<file path="config.mk">
export PLATFORM = ihp-sg13g2
export DESIGN_NAME = mem_copy_dma
export DESIGN_NICKNAME = d
export VERILOG_FILES = /design/src/rtl/mem_copy_dma.sv
export SDC_FILE = /design/constraint.sdc
export NUM_CORES = 1
export LEC_CHECK = 0
export BUFFER_PORTS_ARGS = -buffer_cell sg13g2_buf_2
export CAP_MARGIN = 20
export CORE_ASPECT_RATIO = 0.75
export CORE_MARGIN = 17
export CORE_UTILIZATION = 40
export CTS_CLUSTER_SIZE = 8
export DETAILED_ROUTE_END_ITERATION = 10
export HOLD_SLACK_MARGIN = 0.1
export PLACE_DENSITY = 0.74
export SLEW_MARGIN = 10
export SYNTH_ARGS = -nofsm -noshare
export SYNTH_HDL_FRONTEND = slang
export SYNTH_SLANG_ARGS = --single-unit
export TNS_END_PERCENT = 10
</file>
<file path="constraint.sdc">
create_clock -name i_clk -period 1.34 [get_ports i_clk]
set_input_delay 0.201 -clock i_clk [delete_from_list [all_inputs] [get_ports i_clk]]
set_output_delay 0.201 -clock i_clk [all_outputs]
set_load 0.03 [all_outputs]
</file>
<file path="src/rtl/mem_copy_dma.sv">
// rtl/mem_copy_dma.sv - block copy engine mastering a single-port data memory
// Optional constant-fill mode is compiled in with MEM_COPY_FILL_EN.
module mem_copy_dma #(
    parameter int AD = 5,
    parameter int C  = 32
) (
    input  logic          i_clk,
    input  logic          i_rst,
    input  logic          i_start,
    input  logic [AD-1:0] i_src_addr,
    input  logic [AD-1:0] i_dst_addr,
    input  logic [AD:0]   i_len,
`ifdef MEM_COPY_FILL_EN
    input  logic          i_fill_mode,
    input  logic [C-1:0]  i_fill_pattern,
`endif
    output logic          o_busy,
    output logic          o_done,
    output logic          o_mem_en,
    output logic          o_mem_wr_rd,
    output logic [AD-1:0] o_mem_addr,
    output logic [C-1:0]  o_mem_din,
    input  logic [C-1:0]  i_mem_dout
);

    typedef enum logic [2:0] {S_IDLE, S_RD, S_WAIT, S_WR, S_DONE} state_t;

    state_t        r_state;
    logic [AD-1:0] r_src;
    logic [AD-1:0] r_dst;
    logic [AD:0]   r_len;
    logic [AD:0]   r_i;

    logic          w_start_fill;
    logic          w_fill;
    logic [C-1:0]  w_fill_pat;
    logic [AD:0]   w_i_next;
    logic          w_last;
    logic [AD-1:0] w_dst_cur;
    logic [AD-1:0] w_src_next;
    logic [AD-1:0] w_dst_next;

`ifdef MEM_COPY_FILL_EN
    logic r_fill;
    assign w_start_fill = i_fill_mode;
    assign w_fill       = r_fill;
    assign w_fill_pat   = i_fill_pattern;

    always_ff @(posedge i_clk) begin
        if (i_rst)
            r_fill <= 1'b0;
        else if (r_state == S_IDLE && i_start)
            r_fill <= i_fill_mode;
    end
`else
    assign w_start_fill = 1'b0;
    assign w_fill       = 1'b0;
    assign w_fill_pat   = '0;
`endif

    // Addresses wrap naturally by truncation to AD bits.
    assign w_i_next   = r_i + {{AD{1'b0}}, 1'b1};
    assign w_last     = (w_i_next == r_len);
    assign w_dst_cur  = r_dst + r_i[AD-1:0];
    assign w_src_next = r_src + w_i_next[AD-1:0];
    assign w_dst_next = r_dst + w_i_next[AD-1:0];

    // Outputs are loaded on the edge entering a state, so they are valid for
    // the whole cycle spent in it. o_mem_din doubles as the data register.
    always_ff @(posedge i_clk) begin
        if (i_rst) begin
            r_state     <= S_IDLE;
            r_src       <= '0;
            r_dst       <= '0;
            r_len       <= '0;
            r_i         <= '0;
            o_busy      <= 1'b0;
            o_done      <= 1'b0;
            o_mem_en    <= 1'b0;
            o_mem_wr_rd <= 1'b0;
            o_mem_addr  <= '0;
            o_mem_din   <= '0;
        end else begin
            o_done <= 1'b0;
            case (r_state)
                S_IDLE: begin
                    o_mem_en <= 1'b0;
                    o_busy   <= 1'b0;
                    if (i_start) begin
                        r_src <= i_src_addr;
                        r_dst <= i_dst_addr;
                        r_len <= i_len;
                        r_i   <= '0;
                        if (i_len == '0) begin
                            r_state <= S_DONE;
                            o_done  <= 1'b1;
                        end else if (w_start_fill) begin
                            r_state     <= S_WR;
                            o_busy      <= 1'b1;
                            o_mem_en    <= 1'b1;
                            o_mem_wr_rd <= 1'b1;
                            o_mem_addr  <= i_dst_addr;
                            o_mem_din   <= w_fill_pat;
                        end else begin
                            r_state     <= S_RD;
                            o_busy      <= 1'b1;
                            o_mem_en    <= 1'b1;
                            o_mem_wr_rd <= 1'b0;
                            o_mem_addr  <= i_src_addr;
                        end
                    end
                end
                S_RD: begin
                    r_state  <= S_WAIT;
                    o_mem_en <= 1'b0;
                end
                S_WAIT: begin
                    r_state     <= S_WR;
                    o_mem_en    <= 1'b1;
                    o_mem_wr_rd <= 1'b1;
                    o_mem_addr  <= w_dst_cur;
                    o_mem_din   <= i_mem_dout;
                end
                S_WR: begin
                    r_i <= w_i_next;
                    if (w_last) begin
                        r_state  <= S_DONE;
                        o_busy   <= 1'b0;
                        o_mem_en <= 1'b0;
                        o_done   <= 1'b1;
                    end else if (w_fill) begin
                        o_mem_addr <= w_dst_next;
                    end else begin
                        r_state     <= S_RD;
                        o_mem_wr_rd <= 1'b0;
                        o_mem_addr  <= w_src_next;
                    end
                end
                S_DONE: begin
                    r_state <= S_IDLE;
                end
                default: begin
                    r_state <= S_IDLE;
                end
            endcase
        end
    end

endmodule

</file>
==> results by group, run 1 <==
Floorplanning
  • N_taps: 0
  • Starting density of the core: 0.4118
  • DIE AREA: 25520 um2
  • Core area: 15290 um2
  • Site Rows: 28
  • IO Pins: 92
  • Height of the die: 142.7 um
  • Die width: approximately 180 um

Flow run
  • Max-Cap Viols: 0

Critical path
  • Worst endpoint required time: 1.51 ns
  • Reg2reg path depth: 9
  • CP Launch Type: flop
  • Critical path class: reg -> reg
  • Worst EP arrival: 1.48 ns
  • CP Max Fanout: 8
  • Setup crit end kind: flop

Logic synthesis
  • Synthesized flop and latch total: 66
  • Top_reg_cell synth: dfrbpq_1
  • Top-area cell type share of the netlist area: 0.5134
  • Count of cell types in the netlist: 32
  • Most frequent cells after synthesis: 107 x nand2_1, 67 x a21oi_1, 66 x dfrbpq_1
  • Yosys warns: 1
  • Syn Area/Cell: 15.32 um2
  • Most common cell in the netlist: nand2_1
  • Synth Cell Area: 6298 um2
  • Sequential area share after synthesis: 0.5134
  • Syn Inst Count: 411
  • Top cells by area, synth: dfrbpq_1 51%, nand2_1 12%, a21oi_1 9.7%, xnor2_1 3.5%, o21ai_1 2.9%
  • Area leader, netlist: dfrbpq_1

Timing
  • Setup Viol. Count Final: 0
  • Max-fanout violation count: 1
  • Rel. slew slack: 0.9214
  • Final Hold Viols: 0
  • Slew Limit Fails: 0
  • Unrepaired setup endpoints after global routing: true
  • Layout Skew: 0.004182 ns
  • Fmax: ~760 MHz
  • Period minus WS final: 1.308 ns
  • Period utilization: 0.9762
  • Setup WS post-layout: 0.03194 ns
  • Slew @ Worst Pin: a little under 0.2 ns

Detailed routing
  • DRC Markers: 0
  • DRT Wirelength: between 10000 and 15000 um
  • Vias per cell: a little over 5
  • Post-DRT Antenna Nets: 0
  • Initial drt markers: 188
  • Avg WL per Cell: 21.80 um
  • Vias post-DR: 3535
  • TritonRoute pass-1 iters: 4

Layout
  • Share of cells above drive strength 1: 0.1991
  • N_diodes: 0
  • # fillers: 798
  • Final #Nets: 727
  • Non-filler cells, final: 688
  • Sequential cell area: approximately 3200 um2
  • Area of the multi-input gates: 2829 um2
  • Design area: between 9000 and 10000 um2
  • Synth-to-layout area growth: 52.03%

Clock tree
  • Clk Latency, worst-skew pair: 0.29 ns
  • Bufs on Longest Clock Path: 2
  • Clock sinks: 66
  • CTS tree: done
  • Reg clk slew, reported paths: 0.03 ns
  • CTS buffer count: 17
  • Clock root cell: buf_8
  • Number of H-tree levels: 4

Run status
  • Status: finished with violations
  • Violated checks: max-fanout violations

Global routing
  • Initial antenna violation count: 0
  • Global-route wire length before repair: 23850 um
  • Largest net degree at the start of global routing: 17
  • Global-route usage over all layers: 0.08173
  • Gr busiest metal: Metal2
  • Metal2 Use GR: 0.1995
  • Global route overflow: 0
  • GR Layer Usage Metal4: 0
  • Metal3 Use GR: 0.1348
  • Vias in the first global route: around 3800

Power and ir drop
  • Peak supply drop: 0.01068 V
  • Reg power frac: 0.460
  • Sw power: 1.346 mW
  • PwrDens: 677.4 nW/um2
  • Sw Share: 0.2075
  • Clock Power Share: 0.393
  • P_leak: 427.8 nW
  • Tot Pwr: between 6 and 7 mW
  • Combinational share of power: 0.147
  • Int Power: 5.140 mW

Placed design
  • Final Wtd Congestion: 0.5356
  • Placed insts: 606
  • Port Buffers: 91
  • Detailed Place HPWL: between 10000 and 15000 um
  • DP Worst Slack: -0.08933 ns
  • Cell Area, Placed: 7943 um2

Worst hold path
  • WHS Path Cells: 3
  • Worst hold-check path type: in -> reg
power by group through the flow:
stage	Combinational, mW	Sequential, mW	Clock [mW]
after global routing	1.05	3.00	2.69
after detailed placement	0.841	3.00	0
after global placement	0.819	3.00	0
after CTS	0.927	2.98	2.60
final	0.953	2.98	2.55
after floorplan	0.402	3.09	0
critical path, cell delays in order, from the launching register on:
cell and delay (ns):
dfrbpq_2 0.21, nor3_2 0.09, a221oi_1 0.11, buf_1 0.10
or4_1 0.20, o21ai_1 0.12, buf_4 0.15, buf_2 0.09
nand2b_1 0.07, a21oi_1 0.05
kinds of logic (layout without fill, tap and decap cells):
family / count (synthesis) / after routing / share of synthesized area
AOI/OAI and AO/OA: 104 / 104 / 0.1610
xor gates and xnor gates: 20 / 20 / 0.04610
buffers and inverters: 36 / 248 / 0.04005
DFF: 66 / 66 / 0.5134
muxes: 2 / 2 / 0.005762
other: 1 / 66 / 0.001152
and+or+nand+nor: 182 / 182 / 0.2325
state kept, by name, indices dropped and copies added, names as in the netlist, 3 cells and up:
register	cells
o_mem_din	32
r_i	6
r_len	6
o_mem_addr	5
r_dst	5
r_src	5
r_state	3
metrics by stage:
| stage | setup TNS [ns] | utilization | hold WS (ns) |
|---|---|---|---|
| 2_1_floorplan | 0 | - | 0.2744 |
| 3_3_place_gp | -0.05604 | 0.5195 | 0.2828 |
| 3_5_place_dp | -0.3148 | 0.5195 | 0.2890 |
| 4_1_cts | 0 | 0.6215 | 0.1022 |
| 5_1_grt | -0.2835 | 0.6261 | 0.1057 |
| 6_report | 0 | 0.6261 | 0.1041 |
cells in the final DEF, fill, tap and decap left out, drive strengths merged, types with 2 or more instances in the layout:
cell type / count
buf: 180
and2: 8
xor2: 5
dlygate4sd3: 43
a221oi: 10
nand3: 5
or3: 2
a21oi: 67
xnor2: 15
o21ai: 20
or2: 8
mux2: 2
nor2: 25
a22oi: 5
nor2b: 9
a21o: 2
tiehi: 66
nand2: 107
dfrbpq: 66
nor4: 3
inv: 25
nand2b: 4
nor3: 7
final cells by class:
cell class | instances | share of cell area
Multi-Input combinational cell | 308 | 0.2954
Clock buffer | 17 | 0.07826
Clock inverter | 14 | 0.007959
Tie cell | 66 | 0.05003
Timing Repair Buffer | 206 | 0.2232
Inverter | 11 | 0.006254
Sequential cell | 66 | 0.3388
repair_timing:
action                                  in CTS  in global routing
setup buffers                                2                  6
cloned                                       0                  0
gates resized for setup                      5                  9
pin swaps                                    3                 11
hold endpoints to repair                    42                  0
hold buffers                                43                  0
endpoints found under the setup margin       5                 10
path summary, 6_finish.rpt:
| check | start | to | slack (ns) |
|---|---|---|---|
| worst min-delay path | i_len[3] | r_len[3]$_SDFFE_PP0P_ | 0.10 |
| worst max-delay path | r_state[1]$_SDFFE_PP0P_ | o_mem_addr[0]$_SDFFE_PP0P_ | 0.03 |
| worst min register to register | r_state[2]$_SDFFE_PP0P_ | r_state[1]$_SDFFE_PP0P_ | 0.29 |
| worst max register to register | r_state[1]$_SDFFE_PP0P_ | o_mem_addr[0]$_SDFFE_PP0P_ | 0.03 |
layer usage:
layer   part of all wire  wire (um)
Metal3              0.45       6784
Metal5                 0          0
Metal4             0.018        265
Metal2              0.53       7946
Power figures use the tool's default switching activity.
==> run 2, diff against run 1 <==
Settings changed: CORE_ASPECT_RATIO 0.75 to default.
==> results by group, run 2 (same netlist as run 1, synthesis figures left out) <==
Layout
  • Top Registers: o_mem_din: 32 flops, r_i: 6 flops, r_len: 6 flops
  • Largest register FFs: 32
  • Synth-to-layout area growth: 46.50%
  • Commonest cells after routing, fill and taps aside: 107 x nand2_1, 100 x buf_2, 67 x a21oi_1, 66 x tiehi, 60 x dfrbpq_1
  • Top reg by flops: o_mem_din
  • Design area: 9226 um2
  • N_diodes: 0
  • Post-layout util: 0.6112
  • Share of cells above drive strength 1: 0.2023
  • Non-filler cells, final: 682
  • Final #Nets: 721
  • Most common cell after layout, fill and taps aside: nand2_1

Global routing
  • Global-route usage over all layers: 0.08148
  • Global route overflow: 0
  • Initial antenna violation count: 0
  • Global-route wire length before repair: 23770 um
  • Largest net degree at the start of global routing: 17
  • Vias in the first global route: 3644

Flow run
  • Max-Cap Viols: 0

Power and ir drop
  • P_leak: 424.5 nW
  • Reg power frac: 0.548
  • Combinational share of power: 0.171
  • Clock Power Share: 0.280
  • Tot Pwr: 5.422 mW
  • PwrDens: 587.6 nW/um2
  • Int Power: 4.237 mW
  • Sw Share: 0.2184
  • Sw power: between 1 and 1.5 mW
  • Peak supply drop: around 0.015 V

Timing
  • Slew @ Worst Pin: around 0.22 ns
  • Layout Skew: between 0.006 and 0.007 ns
  • Period utilization: 0.9674
  • Setup Viol. Count Final: 0
  • Worst hold slack: about 0.13 ns
  • Slew Limit Fails: 0
  • Period minus WS final: 1.296 ns
  • Unrepaired setup endpoints after global routing: true
  • Rel. slew slack: 0.9140
  • Max-fanout violation count: 1
  • Final Hold Viols: 0
  • Fmax: 771.4 MHz

Critical path
  • CP Launch Type: flop
  • Worst path slowest cell: dfrbpq_2
  • Worst endpoint required time: 1.53 ns
  • Worst EP arrival: 1.48 ns
  • CP Max Fanout: 8
  • Critical path class: reg -> reg
  • Top cell family by delay on the critical path: simple AND/OR/NAND/NOR gates
  • Critical path buffers and inverters: 1
  • Critical-path cell list: buf_8, or2_1, nor2b_2, mux2_1, o21ai_1, nand3b_1, a221oi_1
  • Crit path largest cell delay: 0.23 ns
  • Setup crit end kind: flop

Detailed routing
  • Initial drt markers: roughly 230
  • DRT Wirelength: 15010 um
  • DRC Markers: 0
  • Avg WL per Cell: 22.01 um
  • Post-DRT Antenna Nets: 0
  • Vias post-DR: 3655
  • Vias per cell: 5.359
  • TritonRoute pass-1 iters: 5

Placed design
  • Placed insts: 599
  • Port Buffers: 91
  • Cell Area, Placed: 7867 um2
  • Detailed Place HPWL: 11120 um
  • Final Wtd Congestion: 0.5040

Run status
  • Status: finished with violations
  • Violated checks: max-fanout violations

Clock tree
  • Clock root cell: buf_4
  • CTS tree: done
  • CTS buffer count: 17
  • Number of H-tree levels: 4
  • Bufs on Longest Clock Path: 2
  • Reg clk slew, reported paths: 0.03 ns
  • Clock sinks: 66
  • Clk Latency, worst-skew pair: about 0.34 ns

Floorplanning
  • DIE AREA: 25430 um2
  • Site Rows: 32
  • Starting density of the core: 0.4172
  • Height of the die: ~160 um
  • N_taps: 0
  • IO Pins: 92
  • Die width: 159.5 um
  • Core area: between 15000 and 20000 um2

Worst hold path
  • Worst hold-check path type: in -> reg
run 2: stage by stage:
stage | worst slack (ns) | setup TNS [ns]
after detailed placement | -0.05009 | -0.05009
after CTS | 0.01350 | 0
after floorplan | 0.1245 | 0
after global placement | 0.01052 | 0
final | 0.04366 | 0
after global routing | -0.02855 | -0.08830
run 2: worst paths after layout:
| path | startpoint | endpoint | slack (ns) | cells after the start |
|---|---|---|---|---|
| setup / recovery | r_i[1]$_SDFFE_PP0P_ | o_mem_addr[2]$_SDFFE_PP0P_ | 0.04 | 7 |
| hold / removal | i_len[0] | r_len[0]$_SDFFE_PP0P_ | 0.13 | 4 |
| setup reg to reg | r_i[1]$_SDFFE_PP0P_ | o_mem_addr[2]$_SDFFE_PP0P_ | 0.04 | 7 |
| hold reg to reg | o_mem_din[26]$_SDFFE_PP0P_ | o_mem_din[26]$_SDFFE_PP0P_ | 0.30 | 2 |
run 2: what timing repair did:
action	in CTS	in global routing
hold buffers	47	1
endpoints found under the setup margin	1	9
gates resized for setup	3	18
setup buffers	0	4
endpoints found under the hold margin	47	1
pin swaps	0	8
run 2: layout make-up:
class	instances	area [um2]
Clock buffer	17	391.9
Clock inverter	14	76.20
Tie cell	66	479.0
Multi-Input combinational cell	308	2820
Fill cell	802	5870
Sequential cell	66	3244
Timing Repair Buffer	200	2156
Inverter	11	59.88
run 2: tightest hold or removal path, cell delays in order:
cell and delay, ns:
buf_2 0.07, buf_1 0.06, nand2_1 0.04, a21oi_1 0.05
run 2: routing by layer:
metal   vias up  routed length (um)  GRT usage
Metal5        -                   0          0
Metal4        0                 612   0.001775
Metal3      109                6099     0.1156
Metal2     1641                8299     0.2219
Metal1     1905                   -          -
run 2: power groups by stage:
stage	sequential, mW	combinational, mW	clock, mW
floorplan	3.09	0.402	0
global placement	2.99	0.804	0
detailed placement	3.00	0.821	0
CTS	2.97	0.910	1.56
global route	2.99	1.02	1.65
finish	2.97	0.929	1.52
==> run 3, diff against run 2 <==
Settings changed: REMOVE_ABC_BUFFERS from default to 1, SLEW_MARGIN 10 to 0.
Clock period 1.34 ns to 1.21 ns, I/O delays scaled along.
==> results by group, run 3 (same netlist as run 1, synthesis figures left out) <==
Run status
  • Status: finished with violations
  • Violated checks: max-fanout violations, negative setup slack

Timing
  • Period utilization: 1.103
  • Fmax: 749.6 MHz
  • Slew Limit Fails: 0
  • Setup WS post-layout: -0.1241 ns
  • Unrepaired setup endpoints after global routing: true
  • Slew @ Worst Pin: 0.2075 ns
  • Rel. slew slack: 0.9172
  • Max-fanout violation count: 1
  • Layout Skew: 0.003828 ns
  • Period minus WS final: 1.334 ns
  • Setup Viol. Count Final: 11
  • Final Hold Viols: 0

Clock tree
  • Number of H-tree levels: 4
  • Reg clk slew, reported paths: 0.04 ns
  • CTS tree: done
  • Bufs on Longest Clock Path: 2
  • Clock sinks: 66
  • CTS buffer count: 17
  • Clk Latency, worst-skew pair: 0.33 ns
  • Clock root cell: buf_4

Placed design
  • DP Worst Slack: -0.1973 ns
  • Port Buffers: 91
  • Final Wtd Congestion: approximately 0.5
  • Detailed Place HPWL: 11370 um

Floorplanning
  • Die width: 159.5 um
  • Height of the die: 159.5 um
  • Starting density of the core: 0.4172
  • IO Pins: 92
  • DIE AREA: 25430 um2
  • Site Rows: 32
  • N_taps: 0
  • Core area: 15100 um2

Critical path
  • CP Launch Type: flop
  • CP Max Fanout: 8
  • R2r setup slk: -0.12 ns
  • Worst endpoint required time: 1.42 ns
  • Setup crit end kind: flop
  • Critical path class: reg -> reg
  • Crit Reg-Reg Startpoint: r_i[1]$_SDFFE_PP0P_
  • Reg2reg path depth: 9
  • FF-to-FF End: o_mem_addr[0]$_SDFFE_PP0P_
  • Worst EP arrival: 1.54 ns

Layout
  • # fillers: 779
  • Top reg by flops: o_mem_din
  • Sequential cell area: 3241 um2
  • Largest register FFs: 32
  • Top Registers: o_mem_din: 32 flops, r_i: 6 flops, r_len: 6 flops
  • Most common cell after layout, fill and taps aside: buf_2
  • Post-layout util: 0.6309
  • Final #Nets: 751
  • N_diodes: 0
  • Share of cells above drive strength 1: 0.2163
  • Commonest cells after routing, fill and taps aside: 107 x buf_2, 106 x nand2_1, 66 x tiehi, 65 x a21oi_1, 65 x buf_1
  • Synth-to-layout area growth: 51.22%
  • Area of the multi-input gates: roughly 2900 um2

Detailed routing
  • Initial drt markers: 211
  • Vias post-DR: 3723
  • Vias per cell: 5.229
  • TritonRoute pass-1 iters: 4
  • DRT Wirelength: 15590 um
  • Avg WL per Cell: 21.89 um
  • Metal4 WL post-DR: 835 um
  • DRC Markers: 0
  • Post-DRT Antenna Nets: 0
  • DRT Metal2 WL: 9106 um
  • Metal3 WL: 5645 um

Global routing
  • Global-route usage over all layers: 0.08364
  • Initial antenna violation count: 0
  • Global route overflow: 0
  • Vias in the first global route: 3704
  • Global-route wire length before repair: 24370 um
  • Largest net degree at the start of global routing: 17

Power and ir drop
  • Peak supply drop: 0.01467 V
  • P_leak: between 400 and 500 nW
  • PwrDens: between 600 and 700 nW/um2

Flow run
  • Max-Cap Viols: 0

Worst hold path
  • Worst hold-check path type: in -> reg
  • WHS Path Cells: 4
  • Hold Crit Endpoint: r_len[5]$_SDFFE_PP0P_
  • Beginning of the worst hold path: i_len[5]
run 3: worst max-delay path: stages, from the launching register on:
cell and delay [ns]:
dfrbpq_2 0.21, and4_2 0.21, buf_2 0.10, and2_1 0.08, a221oi_1 0.10, o21ai_1 0.15, buf_4 0.16, buf_8 0.09
nand2b_1 0.06, a21oi_1 0.06
run 3: final cells by class:
cell class / instances / area share
tie cells: 66 / 0.05030
flip-flops and latches: 66 / 0.3403
clock buffers: 17 / 0.04115
multi-input cells: 308 / 0.3012
clock inverters: 14 / 0.008002
repair buffers: 230 / 0.2528
inverters: 11 / 0.006287
run 3: how the worst max path moves through the flow:
stage,startpoint,endpoint,slack (ns),cells past startpoint
floorplan,r_i[2]$_SDFFE_PP0P_,o_mem_addr[2]$_SDFFE_PP0P_,-0.17,6
global placement,i_len[0],o_mem_addr[0]$_SDFFE_PP0P_,-0.15,9
detailed placement,i_len[0],o_mem_addr[0]$_SDFFE_PP0P_,-0.20,9
CTS,r_i[0]$_SDFFE_PP0P_,o_mem_addr[0]$_SDFFE_PP0P_,-0.08,8
global route,r_i[1]$_SDFFE_PP0P_,o_mem_addr[0]$_SDFFE_PP0P_,-0.19,9
finish,r_i[1]$_SDFFE_PP0P_,o_mem_addr[0]$_SDFFE_PP0P_,-0.12,9
run 3: stage by stage:
step	std cells	hold slack, ns	power [mW]	cell area (um2)	TNS, ns
final	712	0.1156	6.122	9524	-1.103
after global routing	712	0.1004	6.384	9524	-1.783
after CTS	706	0.1119	6.091	9402	-0.5468
after detailed placement	624	0.2847	4.270	8081	-1.319
after global placement	624	0.2851	4.239	8081	-0.8362
after floorplan	451	0.2342	3.819	6577	-1.957
run 3: timing repair:
action | 4_1_cts | 5_1_grt
setup buffers | 4 | 6
resized for setup | 8 | 19
gates cloned | 0 | 0
hold buffers | 48 | 0
endpoints found under the setup margin | 11 | 58
endpoints found under the hold margin | 51 | 0
pin swaps | 11 | 13
run 3: per-layer routing:
metal   track usage  share of wire
Metal4     0.003906          0.054
Metal5            0              0
Metal3       0.1096           0.36
Metal2       0.2375           0.58
run 3: report_power, final:
group          switching, mW  internal, mW
combinational          0.610         0.527
clock                  0.667          1.03
sequential            0.0805          3.21
total                   1.36          4.76
